File: config.mk
export PLATFORM = asap7
export DESIGN_NAME = rx_fifo_param_flat
export DESIGN_NICKNAME = d
export VERILOG_FILES = /design/src/rtl/rx_fifo_param_if.sv /design/src/rtl/rx_fifo_param.sv /design/src/flat_wrapper.sv
export SDC_FILE = /design/constraint.sdc
export NUM_CORES = 1
export LEC_CHECK = 0
export BUFFER_PORTS_ARGS = -buffer_cell BUFx2_ASAP7_75t_R
export CORE_MARGIN = 1
export CORE_UTILIZATION = 56
export CORNER = BC
export CTS_CLUSTER_SIZE = 16
export DETAILED_ROUTE_END_ITERATION = 7
export PLACE_DENSITY_LB_ADDON = 0.15
export SYNTH_ARGS = -nofsm -noshare
export SYNTH_HDL_FRONTEND = slang
export SYNTH_SLANG_ARGS = --single-unit
File: constraint.sdc
# times in ps, capacitances in fF
create_clock -name clk -period 230 [get_ports clk]
set_clock_uncertainty 20 [all_clocks]
set_input_delay 34.5 -clock clk [delete_from_list [all_inputs] [get_ports clk]]
set_output_delay 34.5 -clock clk [all_outputs]
set_load 5 [all_outputs]
File: src/rtl/rx_fifo_param_if.sv
// Bus bundle for rx_fifo_param: RX-shifter write side, CPU read side and status flags.
// master = the side issuing writes/reads; slave = the FIFO itself.
interface rx_fifo_param_if #(
    parameter int DATA_W = 8,
    parameter int DEPTH  = 32
);
    localparam int AW = $clog2(DEPTH);

    logic              wr_en;
    logic [DATA_W-1:0] wr_data;
    logic              rd_en;
    logic              ovf_clr;
    logic [DATA_W-1:0] rd_data;
    logic              rd_valid;
    logic              full;
    logic              notempty;
    logic [AW:0]       level;
    logic              thresh_hit;
    logic              overflow;
    logic              timeout;

    modport master (
        output wr_en, wr_data, rd_en, ovf_clr,
        input  rd_data, rd_valid, full, notempty, level, thresh_hit, overflow, timeout
    );

    modport slave (
        input  wr_en, wr_data, rd_en, ovf_clr,
        output rd_data, rd_valid, full, notempty, level, thresh_hit, overflow, timeout
    );
endinterface

File: src/rtl/rx_fifo_param.sv
// rx_fifo_param: single-clock receive FIFO between the UART RX shifter and the bus read port.
// Character timeout is built only when RX_FIFO_TIMEOUT_EN is defined; otherwise timeout is 0.
module rx_fifo_param #(
    parameter int DATA_W      = 8,
    parameter int DEPTH       = 32,
    parameter int RX_THRESH   = 16,
    parameter int TIMEOUT_CYC = 64
) (
    input  logic           clk,
    input  logic           rst_n,
    rx_fifo_param_if.slave bus
);
    localparam int AW = $clog2(DEPTH);
    localparam logic [AW:0] FULL_LVL   = (AW+1)'(DEPTH);
    localparam logic [AW:0] THRESH_LVL = (AW+1)'(RX_THRESH);

    if ((DEPTH < 2) || ((DEPTH & (DEPTH - 1)) != 0)) begin : g_bad_depth
        $error("rx_fifo_param: DEPTH must be a power of 2 and at least 2");
    end
    if ((RX_THRESH < 1) || (RX_THRESH > DEPTH)) begin : g_bad_thresh
        $error("rx_fifo_param: RX_THRESH must lie in 1..DEPTH");
    end
    if (TIMEOUT_CYC < 1) begin : g_bad_timeout
        $error("rx_fifo_param: TIMEOUT_CYC must be at least 1");
    end

    logic [DATA_W-1:0] mem_q [DEPTH];

    logic [AW-1:0]     wr_ptr_q,   wr_ptr_d;
    logic [AW-1:0]     rd_ptr_q,   rd_ptr_d;
    logic [AW:0]       level_q,    level_d;
    logic [DATA_W-1:0] rd_data_q,  rd_data_d;
    logic              rd_valid_q, rd_valid_d;
    logic              overflow_q, overflow_d;

    logic full;
    logic notempty;
    logic wr_acc;
    logic rd_acc;

    // Flags come from the registered level, so they describe the state before the edge.
    assign full     = (level_q == FULL_LVL);
    assign notempty = (level_q != '0);
    assign wr_acc   = bus.wr_en & ~full;
    assign rd_acc   = bus.rd_en & notempty;

    always_comb begin
        wr_ptr_d   = wr_ptr_q;
        rd_ptr_d   = rd_ptr_q;
        level_d    = level_q;
        rd_data_d  = rd_data_q;
        rd_valid_d = 1'b0;
        overflow_d = overflow_q;

        if (wr_acc) begin
            wr_ptr_d = wr_ptr_q + 1'b1;
        end
        if (rd_acc) begin
            rd_ptr_d   = rd_ptr_q + 1'b1;
            rd_data_d  = mem_q[rd_ptr_q];
            rd_valid_d = 1'b1;
        end

        unique case ({wr_acc, rd_acc})
            2'b10:   level_d = level_q + 1'b1;
            2'b01:   level_d = level_q - 1'b1;
            default: level_d = level_q;
        endcase

        // A rejected write sets the sticky flag even if a clear arrives in the same cycle.
        if (bus.wr_en && full) begin
            overflow_d = 1'b1;
        end else if (bus.ovf_clr) begin
            overflow_d = 1'b0;
        end
    end

    always_ff @(posedge clk or negedge rst_n) begin
        if (!rst_n) begin
            wr_ptr_q   <= '0;
            rd_ptr_q   <= '0;
            level_q    <= '0;
            rd_data_q  <= '0;
            rd_valid_q <= 1'b0;
            overflow_q <= 1'b0;
        end else begin
            wr_ptr_q   <= wr_ptr_d;
            rd_ptr_q   <= rd_ptr_d;
            level_q    <= level_d;
            rd_data_q  <= rd_data_d;
            rd_valid_q <= rd_valid_d;
            overflow_q <= overflow_d;
        end
    end

    // Storage is deliberately left out of reset; the pointers define what is valid.
    always_ff @(posedge clk) begin
        if (wr_acc) begin
            mem_q[wr_ptr_q] <= bus.wr_data;
        end
    end

`ifdef RX_FIFO_TIMEOUT_EN
    localparam int TW = $clog2(TIMEOUT_CYC + 1);
    localparam logic [TW-1:0] TMO_MAX = TW'(TIMEOUT_CYC);

    logic [TW-1:0] tmo_cnt_q, tmo_cnt_d;
    logic          timeout_q, timeout_d;

    // Counts idle cycles while data sits unread; any access or an empty FIFO restarts it.
    always_comb begin
        tmo_cnt_d = tmo_cnt_q;
        if (!notempty || wr_acc || rd_acc) begin
            tmo_cnt_d = '0;
        end else if (tmo_cnt_q != TMO_MAX) begin
            tmo_cnt_d = tmo_cnt_q + 1'b1;
        end
        timeout_d = (tmo_cnt_d == TMO_MAX);
    end

    always_ff @(posedge clk or negedge rst_n) begin
        if (!rst_n) begin
            tmo_cnt_q <= '0;
            timeout_q <= 1'b0;
        end else begin
            tmo_cnt_q <= tmo_cnt_d;
            timeout_q <= timeout_d;
        end
    end

    assign bus.timeout = timeout_q;
`else
    assign bus.timeout = 1'b0;
`endif

    assign bus.rd_data    = rd_data_q;
    assign bus.rd_valid   = rd_valid_q;
    assign bus.full       = full;
    assign bus.notempty   = notempty;
    assign bus.level      = level_q;
    assign bus.thresh_hit = (level_q >= THRESH_LVL);
    assign bus.overflow   = overflow_q;
endmodule

File: src/flat_wrapper.sv
// flat-port wrapper written by rule: the top's interface ports become plain ports
module rx_fifo_param_flat 
#(
    parameter int DATA_W      = 8,
    parameter int DEPTH       = 32,
    parameter int RX_THRESH   = 16,
    parameter int TIMEOUT_CYC = 64
)
  (clk, rst_n, bus_wr_en, bus_wr_data, bus_rd_en, bus_ovf_clr, bus_rd_data, bus_rd_valid, bus_full, bus_notempty, bus_level, bus_thresh_hit, bus_overflow, bus_timeout);
  rx_fifo_param_if #(.DATA_W(DATA_W), .DEPTH(DEPTH)) bus_i ();
  input  logic clk;
  input  logic rst_n;
  input wire logic [$bits(bus_i.wr_en)-1:0] bus_wr_en;
  input wire logic [$bits(bus_i.wr_data)-1:0] bus_wr_data;
  input wire logic [$bits(bus_i.rd_en)-1:0] bus_rd_en;
  input wire logic [$bits(bus_i.ovf_clr)-1:0] bus_ovf_clr;
  output wire logic [$bits(bus_i.rd_data)-1:0] bus_rd_data;
  output wire logic [$bits(bus_i.rd_valid)-1:0] bus_rd_valid;
  output wire logic [$bits(bus_i.full)-1:0] bus_full;
  output wire logic [$bits(bus_i.notempty)-1:0] bus_notempty;
  output wire logic [$bits(bus_i.level)-1:0] bus_level;
  output wire logic [$bits(bus_i.thresh_hit)-1:0] bus_thresh_hit;
  output wire logic [$bits(bus_i.overflow)-1:0] bus_overflow;
  output wire logic [$bits(bus_i.timeout)-1:0] bus_timeout;
  assign bus_i.wr_en = bus_wr_en;
  assign bus_i.wr_data = bus_wr_data;
  assign bus_i.rd_en = bus_rd_en;
  assign bus_i.ovf_clr = bus_ovf_clr;
  assign bus_rd_data = bus_i.rd_data;
  assign bus_rd_valid = bus_i.rd_valid;
  assign bus_full = bus_i.full;
  assign bus_notempty = bus_i.notempty;
  assign bus_level = bus_i.level;
  assign bus_thresh_hit = bus_i.thresh_hit;
  assign bus_overflow = bus_i.overflow;
  assign bus_timeout = bus_i.timeout;
  rx_fifo_param #(.DATA_W(DATA_W), .DEPTH(DEPTH), .RX_THRESH(RX_THRESH), .TIMEOUT_CYC(TIMEOUT_CYC)) u_core (.clk(clk), .rst_n(rst_n), .bus(bus_i));
endmodule
==> impl_metrics.yaml, run 1 <==
power_and_ir_drop:
  total_power_uw: 11000
  p_per_area_nw_per_um2: 49700
  peakVddDrop_uv: 10700
  leakage_uw: 0.144
global_route:
  grtUsageTotal_pct: 11.6
  overflow: 0
  grt_pass1_vias: 11272
  grt_start_max_net_pins: 33
  grt_pass1_wl_microns: 6070
yosys:
  yosysTopAreaCell: "DFFHQNx1"
  ys.flop_type: "DFFHQNx1"
  synth.area.top_cells: "DFFHQNx1, NOR2x1, AO21x1"
  post-synth-top-area-fraction_pct: 39.7
  yosys_warnings: 1
  syn_avg_cell_area_sq_um: 0.130
  synth_cell_types: 34
  ys_seq_elements: 282
  synth_cells: 1444
  async_flop_share_pct: 9.22
  yosysSeqAreaShare_pct: 45.0
  syn_area_sq_um: 188
job:
  max_cap_violations: 0
outcome:
  status: "complete, but fails checks"
  violations: "negative hold slack, negative setup slack"
final_layout:
  antenna_cells: 0
  finalCoreUtilization_pct: 67.3
  nFillCells: 1668
  layout.nets: 1596
  syn_to_final_growth_pct: 18.2
  design_area_sq_um: 222
  drive_gt1_share_pct: 34.1
die:
  core_area_sq_um: 330
  io_pins: 33
  placementRows: 67
  dieArea_sq_um: 413
  die_w_microns: 20.3
  die_y_microns: 20.3
  initial_core_util_pct: 56.9
clock_network:
  clk_latency_ps: 70
  clkTransAtPathRegs_ps: 12
  clock_path_buffers: 3
  cts_tree: "built"
  cts_num_sinks: 282
  clock_tree.root_cell: "BUFx4"
  cts.htree.levels: 2
  numCtsBuffers: 34
place:
  port_buffers: 31
  hpwl_microns: 2550
  gp_congestion: 0.591
  place_area_sq_um: 198
setup_path:
  crit_path_end_kind: "register"
  worstPathArrival_ps: 291
  start_kind: "register"
  cp_max_fo: 7
  worstPathRequired_ps: 270
  criticalPathCategory: "reg2reg"
  r2r_slack_ps: -21
route:
  vias: 13218
  avgViaCountPerCell: 7.61
  wl_per_cell_microns: 2.45
  m2_length_microns: 1620
  dr.pass1.iters: 4
  routed_wl_microns: 4260
  antenna_left: 0
  m4WireLength_microns: 494
  drt_iter0_drc: 333
  wl_m3_microns: 2070
  drc: 0
timing:
  slew_headroom_pct: 63.7
  rsz0062_at_grt: "yes"
  fin_crit_ps: 251
  hold_viol: 2
  finalSetupViolCount: 180
  max_freq_mhz: 3980
  fin_crit_sh_pct: 109
  holdWs_ps: -1.83
  tightest_slew_ps: 116
  drv_slew: 0
  setup_slack_ps: -21.2
min_path:
  hp-class: "in2async"
==> per-stage QoR <==
stage | instances | TNS (ps) | setup slack [ps]
2_1_floorplan | 1469 | -3483 | -27.1
3_3_place_gp | 1618 | -74.6 | -6.33
3_5_place_dp | 1618 | -189 | -6.99
4_1_cts | 1709 | -237 | -16.3
5_1_grt | 1737 | -2473 | -23.9
6_report | 1737 | -1722 | -21.2
==> critical path, stage by stage, from the launching register on <==
cell and delay (ps):
DFFASRHQNx1 46, AND5x2 35, NAND2x2 10, BUFx6f 16
BUFx12f 14, NAND2x2 20, BUFx6f 19, NOR2x2 11
BUFx6f 20, NOR2x1 9, AO21x1 12
==> report_power, final <==
| part | switching, uW | internal [uW] | leakage [uW] |
|---|---|---|---|
| clock | 653 | 816 | 0.00640 |
| sequential | 966 | 3630 | 0.0409 |
| combinational | 2230 | 2740 | 0.0963 |
==> what timing repair did <==
item / in CTS / in global routing
hold endpoints to repair: 180 / 0
setup buffers: 8 / 10
gates cloned: 8 / 21
setup endpoints to repair: 78 / 207
pin swaps: 24 / 19
gates resized for setup: 29 / 182
hold buffers: 19 / 0
==> sequential cells by signal, indices dropped and copies added (netlist names) <==
signal and flops:
u_core.bus.rd_valid 1, u_core.mem_q 256, u_core.wr_ptr_q 5, u_core.bus.overflow 1, u_core.bus.level 6, u_core.rd_ptr_q 5
u_core.bus.rd_data 8
==> path summary, 6_finish.rpt <==
path	startpoint	end	cells after the start
min in group clk	bus_rd_en	u_core.bus.level[5]$_DFFE_PN0P_	6
max in group asynchronous	rst_n	u_core.bus.rd_valid$_DFF_PN0_	5
hold / removal	rst_n	u_core.bus.level[0]$_DFFE_PN0P_	5
setup reg to reg	u_core.bus.level[2]$_DFFE_PN0P_	u_core.mem_q[31][6]$_DFFE_PP_	10
setup / recovery	u_core.bus.level[2]$_DFFE_PN0P_	u_core.mem_q[31][6]$_DFFE_PP_	10
hold reg to reg	u_core.mem_q[15][5]$_DFFE_PP_	u_core.mem_q[15][5]$_DFFE_PP_	2
==> cell usage in the layout, fill, tap and decap left out, types with 57 or more instances in the layout <==
master	instances
BUFx6f	61
INVx1	87
BUFx2	72
BUFx3	57
NAND2x1	205
DFFHQNx1	256
NOR2x2	130
OA211x2	64
NOR2x1	143
AO21x1	248
==> synthesized netlist by cell type (9+ instances only) <==
| master | number |
|---|---|
| OA211x2 | 64 |
| NOR2x1 | 267 |
| XNOR2x2 | 12 |
| OA21x2 | 12 |
| AO21x1 | 249 |
| AO21x2 | 10 |
| NAND2x1 | 208 |
| AND5x1 | 9 |
| AND3x1 | 12 |
| DFFHQNx1 | 256 |
| DFFASRHQNx1 | 26 |
| AO33x2 | 32 |
| INVx1 | 91 |
| AND2x2 | 10 |
| OR4x1 | 37 |
| BUFx3 | 16 |
| BUFx2 | 93 |
==> cell families after synthesis <==
logic type | share of synthesized area, %
flops | 45.0
fa+ha+maj | 0.109
buf+inv | 7.00
compound gates | 19.4
simple gates | 27.3
xor+xnor | 1.11
other cells | 0.0465
==> routing by layer <==
| metal | share of wire, % | track usage (%) | up-vias |
|---|---|---|---|
| M1 | - | - | 5058 |
| M2 | 38 | 28.7 | 7266 |
| M3 | 49 | 22.9 | 817 |
| M4 | 12 | 2.97 | 77 |
| M5 | 1.7 | 1.80 | 0 |
| M6 | 0 | 0 | 0 |
| M7 | 0 | 0 | - |
==> final cells by class <==
type                            count  area (sq um)  share of cell area, %
Multi-Input combinational cell    955          99.2                   44.7
Sequential cell                   282          84.5                   38.1
Timing Repair Buffer              189          21.3                   9.57
Clock buffer                       56          7.74                   3.49
Inverter                           93          4.20                   1.89
Tap cell                          134          3.91                   1.76
Tie cell                           27          1.18                  0.532
Clock inverter                      1        0.0729                 0.0328
Power figures use the tool's default switching activity.
==> run 2: changes to the inputs <==
--- a/config.mk
+++ b/config.mk
@@ -7,7 +7,7 @@
 export LEC_CHECK = 0
 export BUFFER_PORTS_ARGS = -buffer_cell BUFx2_ASAP7_75t_R
 export CORE_MARGIN = 1
-export CORE_UTILIZATION = 56
+export CORE_UTILIZATION = 62
 export CORNER = BC
 export CTS_CLUSTER_SIZE = 16
 export DETAILED_ROUTE_END_ITERATION = 7
==> constraint.sdc (replaced) <==
# times in ps, capacitances in fF
create_clock -name clk -period 260 [get_ports clk]
set_clock_uncertainty 20 [all_clocks]
set_input_delay 39 -clock clk [delete_from_list [all_inputs] [get_ports clk]]
set_output_delay 39 -clock clk [all_outputs]
set_load 5 [all_outputs]
==> run 2 against run 1 <==
Net effect: the flow now finishes without violations; largest cell class unchanged; global-route usage is 0.43 points higher; critical endpoint is now u_core.bus.rd_data[4]$_DFFE_PN0P_; via count shrank 5.3%; cell area down 8.9%; highest routed layer is now M6; sequential power decreased by 14%; first-iteration DRC count grew 27%; fmax down 0.63%; die area decreased by 8.7%; critical path type unchanged; combinational power decreased by 23%.
==> impl_metrics.yaml, run 2 (synthesis results as in run 1) <==
timing:
  fin_crit_ps: 253
  hold_viol: 0
  finalSetupViolCount: 0
  fin_crit_sh_pct: 97.2
  drv_slew: 0
  tns_ps: 0
  rsz0062_at_grt: "no"
  tightest_slew_ps: 114
  holdWs_ps: 1.91
  slew_headroom_pct: 64.4
  max_freq_mhz: 3950
route:
  vias: 12516
  dr.pass1.iters: 4
  drc: 0
  antenna_left: 0
  routed_wl_microns: 3780
  avgViaCountPerCell: 7.60
  drt_iter0_drc: 423
  wl_per_cell_microns: 2.30
die:
  die_w_microns: 19.4
  io_pins: 33
  core_area_sq_um: 300
  placementRows: 64
  die_y_microns: 19.4
  initial_core_util_pct: 62.8
  dieArea_sq_um: 377
final_layout:
  final_cells: 1647
  antenna_cells: 0
  largest_reg_flops: 256
  regMostFlops: "u_core.mem_q"
  finalCoreUtilization_pct: 67.5
  layout.nets: 1507
  layout_commonest_cell: "NOR2x1"
  drive_gt1_share_pct: 21.3
  nFillCells: 1508
  syn_to_final_growth_pct: 7.58
  layout_common_cells: "NOR2x1, DFFHQNx1, AO21x1"
clock_network:
  clkTransAtPathRegs_ps: 12
  numCtsBuffers: 34
  clock_tree.root_cell: "BUFx4"
  cts_num_sinks: 282
  cts_tree: "built"
  clock_path_buffers: 3
  cts.htree.levels: 2
  clk_latency_ps: 70
global_route:
  grtUsageTotal_pct: 12.0
  overflow: 0
  grt_start_max_net_pins: 33
  grt_pass1_vias: 11081
  grt_pass1_wl_microns: 5830
setup_path:
  cpMostUsedCell: "BUFx6f"
  worstPathRequired_ps: 294
  cp_max_fo: 28
  crit_path_end_kind: "register"
  critPathMaxStageDelay_ps: 51
  cpMaxStageDelayCell: "DFFASRHQNx1"
  crit_chain: "BUFx6f > BUFx6f > NAND2x1 > AO33x2 > OR4x1 > AND5x1 > AO21x1"
  criticalPathCategory: "reg2reg"
  worstPathArrival_ps: 287
  start_kind: "register"
place:
  gp_congestion: 0.545
  port_buffers: 31
  dp_cells: 1572
  hpwl_microns: 2440
min_path:
  hp-class: "in2reg"
outcome:
  status: "finished, final reports clean"
power_and_ir_drop:
  p_per_area_nw_per_um2: 45700
  leakage_uw: 0.120
  peakVddDrop_uv: 10200
job:
  max_cap_violations: 0
[run 2: metrics by stage]
step / area, sq um / worst slack [ps] / power [uW]
global placement: 192 / 14.5 / 7710
detailed placement: 192 / 11.3 / 7750
floorplan: 189 / -1.38 / 7230
finish: 202 / 7.15 / 9230
global route: 202 / 1.80 / 9490
CTS: 202 / 1.29 / 9220
[run 2: power by group]
group          switching [uW]  total (uW)  internal [uW]  leakage, uW
clock network             601        1490            894      0.00799
logic                    1820        3810           1980       0.0716
registers                 725        3930           3210       0.0409
[run 2: worst paths after layout]
| check | startpoint | end | slack [ps] | cells past startpoint |
|---|---|---|---|---|
| setup / recovery | u_core.rd_ptr_q[0]$_DFFE_PN0P_ | u_core.bus.rd_data[4]$_DFFE_PN0P_ | 7 | 7 |
| hold reg to reg | u_core.mem_q[15][2]$_DFFE_PP_ | u_core.mem_q[15][2]$_DFFE_PP_ | 26 | 2 |
| setup reg to reg | u_core.rd_ptr_q[0]$_DFFE_PN0P_ | u_core.bus.rd_data[4]$_DFFE_PN0P_ | 7 | 7 |
| hold / removal | bus_wr_data[7] | u_core.mem_q[19][7]$_DFFE_PP_ | 2 | 2 |
| max in group asynchronous | rst_n | u_core.bus.rd_data[0]$_DFFE_PN0P_ | 189 | 5 |
| min in group asynchronous | rst_n | u_core.bus.rd_valid$_DFF_PN0_ | 10 | 5 |
[run 2: repair_timing]
item	4_1_cts	5_1_grt
resized for setup	0	0
hold endpoints to repair	36	0
setup buffers	0	2
endpoints found under the setup margin	0	1
hold buffers	11	0
[run 2: layout make-up]
type                       instances  area [sq um]  share of cell area (%)
inverter                          93          4.13                    2.04
tie                               27          1.18                   0.584
clock inverter                     1         0.117                  0.0577
timing repair buffer             103          9.04                    4.47
tap                              128          3.73                    1.85
multi-input combinational        952          90.2                    44.6
clock buffer                      61          9.30                    4.60
sequential                       282          84.5                    41.8
[run 2: metal layers]
| metal | vias up | track usage (%) | wire, microns |
|---|---|---|---|
| M1 | 4882 | - | - |
| M2 | 6811 | 29.9 | 1460 |
| M3 | 734 | 24.3 | 1830 |
| M4 | 85 | 2.02 | 416 |
| M5 | 4 | 1.99 | 76 |
| M6 | 0 | 0 | 5 |
| M7 | - | 0 | 0 |
[run 2: worst max-delay path: cells and delay by family, from the launching register on]
kind            cells  cell delay (ps)
simple gates        3               62
flops               1               51
buf+inv             2               45
compound gates      2               37
==> run 3: changes to the inputs <==
--- a/config.mk
+++ b/config.mk
@@ -6,11 +6,13 @@
 export NUM_CORES = 1
 export LEC_CHECK = 0
 export BUFFER_PORTS_ARGS = -buffer_cell BUFx2_ASAP7_75t_R
+export CORE_ASPECT_RATIO = 1.1
 export CORE_MARGIN = 1
 export CORE_UTILIZATION = 62
 export CORNER = BC
 export CTS_CLUSTER_SIZE = 16
 export DETAILED_ROUTE_END_ITERATION = 7
+export HOLD_SLACK_MARGIN = 15.0
 export PLACE_DENSITY_LB_ADDON = 0.15
 export SYNTH_ARGS = -nofsm -noshare
 export SYNTH_HDL_FRONTEND = slang
==> run 3 against run 2 <==
Net effect: largest cell class unchanged; global-route usage is 0.32 points higher; routed wire length increased by 1.7%; non-clock buffer count up 25; fmax increased by 0.22%; sequential cell count stayed put; worst hold slack improved by 14 ps; critical path type unchanged.
==> impl_metrics.yaml, run 3 (synthesis results as in run 1) <==
outcome:
  status: "finished, final reports clean"
final_layout:
  seqCellArea_sq_um: 84.5
  regMostFlops: "u_core.mem_q"
  nFillCells: 1600
  antenna_cells: 0
  layout_commonest_cell: "NOR2x1"
  syn_to_final_growth_pct: 8.31
  layout.nets: 1532
  largest_reg_flops: 256
  multiInputGateArea_sq_um: 90.2
  layout_common_cells: "NOR2x1, DFFHQNx1, AO21x1"
  drive_gt1_share_pct: 22.6
setup_path:
  crit_path_end_kind: "register"
  timing.critical_path.from: "u_core.rd_ptr_q[0]$_DFFE_PN0P_"
  crit_chain: "BUFx3 > BUFx6f > NAND2x1 > AO33x2 > OR4x1 > AND5x1 > AO21x1"
  path_delay_family: "simple AND/OR/NAND/NOR gates"
  worstPathRequired_ps: 294
  cp.buffers_inverters: 2
  start_kind: "register"
  r2r_slack_ps: 8
  cp_max_fo: 36
  r2r_cells: 7
  criticalPathCategory: "reg2reg"
  worstPathArrival_ps: 287
  critPathCapture: "u_core.bus.rd_data[1]$_DFFE_PN0P_"
  critPathMaxStageDelay_ps: 51
  cpMaxStageDelayCell: "DFFASRHQNx1"
  path_depth: 7
  reg2reg_to: "u_core.bus.rd_data[1]$_DFFE_PN0P_"
  r2r-start: "u_core.rd_ptr_q[0]$_DFFE_PN0P_"
timing:
  finalSetupViolCount: 0
  hold_viol: 0
  rsz0062_at_grt: "no"
  drv_slew: 0
  tns_ps: 0
  fin_crit_sh_pct: 97.0
  tightest_slew_ps: 114
  max_freq_mhz: 3960
  setup_slack_ps: 7.70
  slew_headroom_pct: 64.5
  fin_crit_ps: 252
power_and_ir_drop:
  leakage_uw: 0.121
  p_per_area_nw_per_um2: 45000
  peakVddDrop_uv: 18100
die:
  dieArea_sq_um: 377
  placementRows: 67
  core_area_sq_um: 299
  io_pins: 33
  initial_core_util_pct: 62.9
  die_w_microns: 18.6
  die_y_microns: 20.3
place:
  port_buffers: 31
  detailedPlace.worstSlack_ps: 15.7
  gp_congestion: 0.557
  hpwl_microns: 2450
route:
  wl_per_cell_microns: 2.29
  wl_m3_microns: 1890
  drc: 0
  m2_length_microns: 1480
  drt_iter0_drc: 271
  dr.pass1.iters: 4
  vias: 12605
  routed_wl_microns: 3850
  m4WireLength_microns: 414
  highest_layer: "M5"
  antenna_left: 0
  avgViaCountPerCell: 7.51
clock_network:
  cts.htree.levels: 2
  cts_num_sinks: 282
  clkTransAtPathRegs_ps: 12
  cts_tree: "built"
  clock_tree.root_cell: "BUFx4"
  clock_path_buffers: 3
  clk_latency_ps: 70
  numCtsBuffers: 34
  post-cts-setup-buffer-count: 0
global_route:
  grtUsageTotal_pct: 12.3
  grt_pass1_wl_microns: 5920
  overflow: 0
  grt_start_max_net_pins: 37
  grt_pass1_vias: 11182
job:
  max_cap_violations: 0
min_path:
  min-delay-start: "bus_wr_data[3]"
  hp-class: "in2reg"
## run 3: how the worst min path moves through the flow
stage / cells past startpoint / end / slack [ps]
2_1_floorplan: 0 / u_core.bus.level[0]$_DFFE_PN0P_ / 2
3_3_place_gp: 1 / u_core.bus.overflow$_DFFE_PN0P_ / 20
3_5_place_dp: 1 / u_core.bus.overflow$_DFFE_PN0P_ / 19
4_1_cts: 3 / u_core.mem_q[8][3]$_DFFE_PP_ / 16
5_1_grt: 3 / u_core.mem_q[8][1]$_DFFE_PP_ / 15
6_report: 3 / u_core.mem_q[0][3]$_DFFE_PP_ / 16
## run 3: what timing repair did
action,in CTS,in global routing
endpoints found under the setup margin,0,1
endpoints found under the hold margin,303,0
hold buffers,37,0
resized for setup,0,1
## run 3: stage by stage
step | instance area (sq um) | total power (uW) | cells | hold WS (ps) | util, %
floorplan | 189 | 7230 | 1469 | 2.10 | -
global placement | 192 | 7710 | 1579 | 20.0 | 64.2
detailed placement | 192 | 7740 | 1579 | 18.7 | 64.2
CTS | 204 | 9150 | 1678 | 15.7 | 68.1
global route | 204 | 9420 | 1678 | 15.4 | 68.1
finish | 204 | 9170 | 1678 | 15.7 | 68.1
## run 3: per-layer routing
metal  track usage (%)  vias up
M7                   0        -
M6                   0        0
M5                1.71        0
M4                2.34       62
M3                25.5      736
M2                30.2     6875
M1                   -     4932
## run 3: final cells by class
class | instances | area share (%)
Clock buffer | 61 | 4.29
Tie cell | 27 | 0.580
Clock inverter | 1 | 0.0573
Sequential cell | 282 | 41.5
Tap cell | 134 | 1.92
Multi-Input combinational cell | 952 | 44.3
Timing Repair Buffer | 128 | 5.31
Inverter | 93 | 2.03
## run 3: report_power, final
part / switching [uW] / internal (uW) / leakage [uW] / total, uW
Combinational: 1830 / 2000 / 0.0724 / 3830
Sequential: 713 / 3210 / 0.0409 / 3920
Clock: 597 / 823 / 0.00735 / 1420
Total: 3140 / 6030 / 0.121 / 9170
## run 3: tightest hold or removal path, cell delays in order
cell and delay (ps):
BUFx2 10, BUFx2 38, AO21x1 27
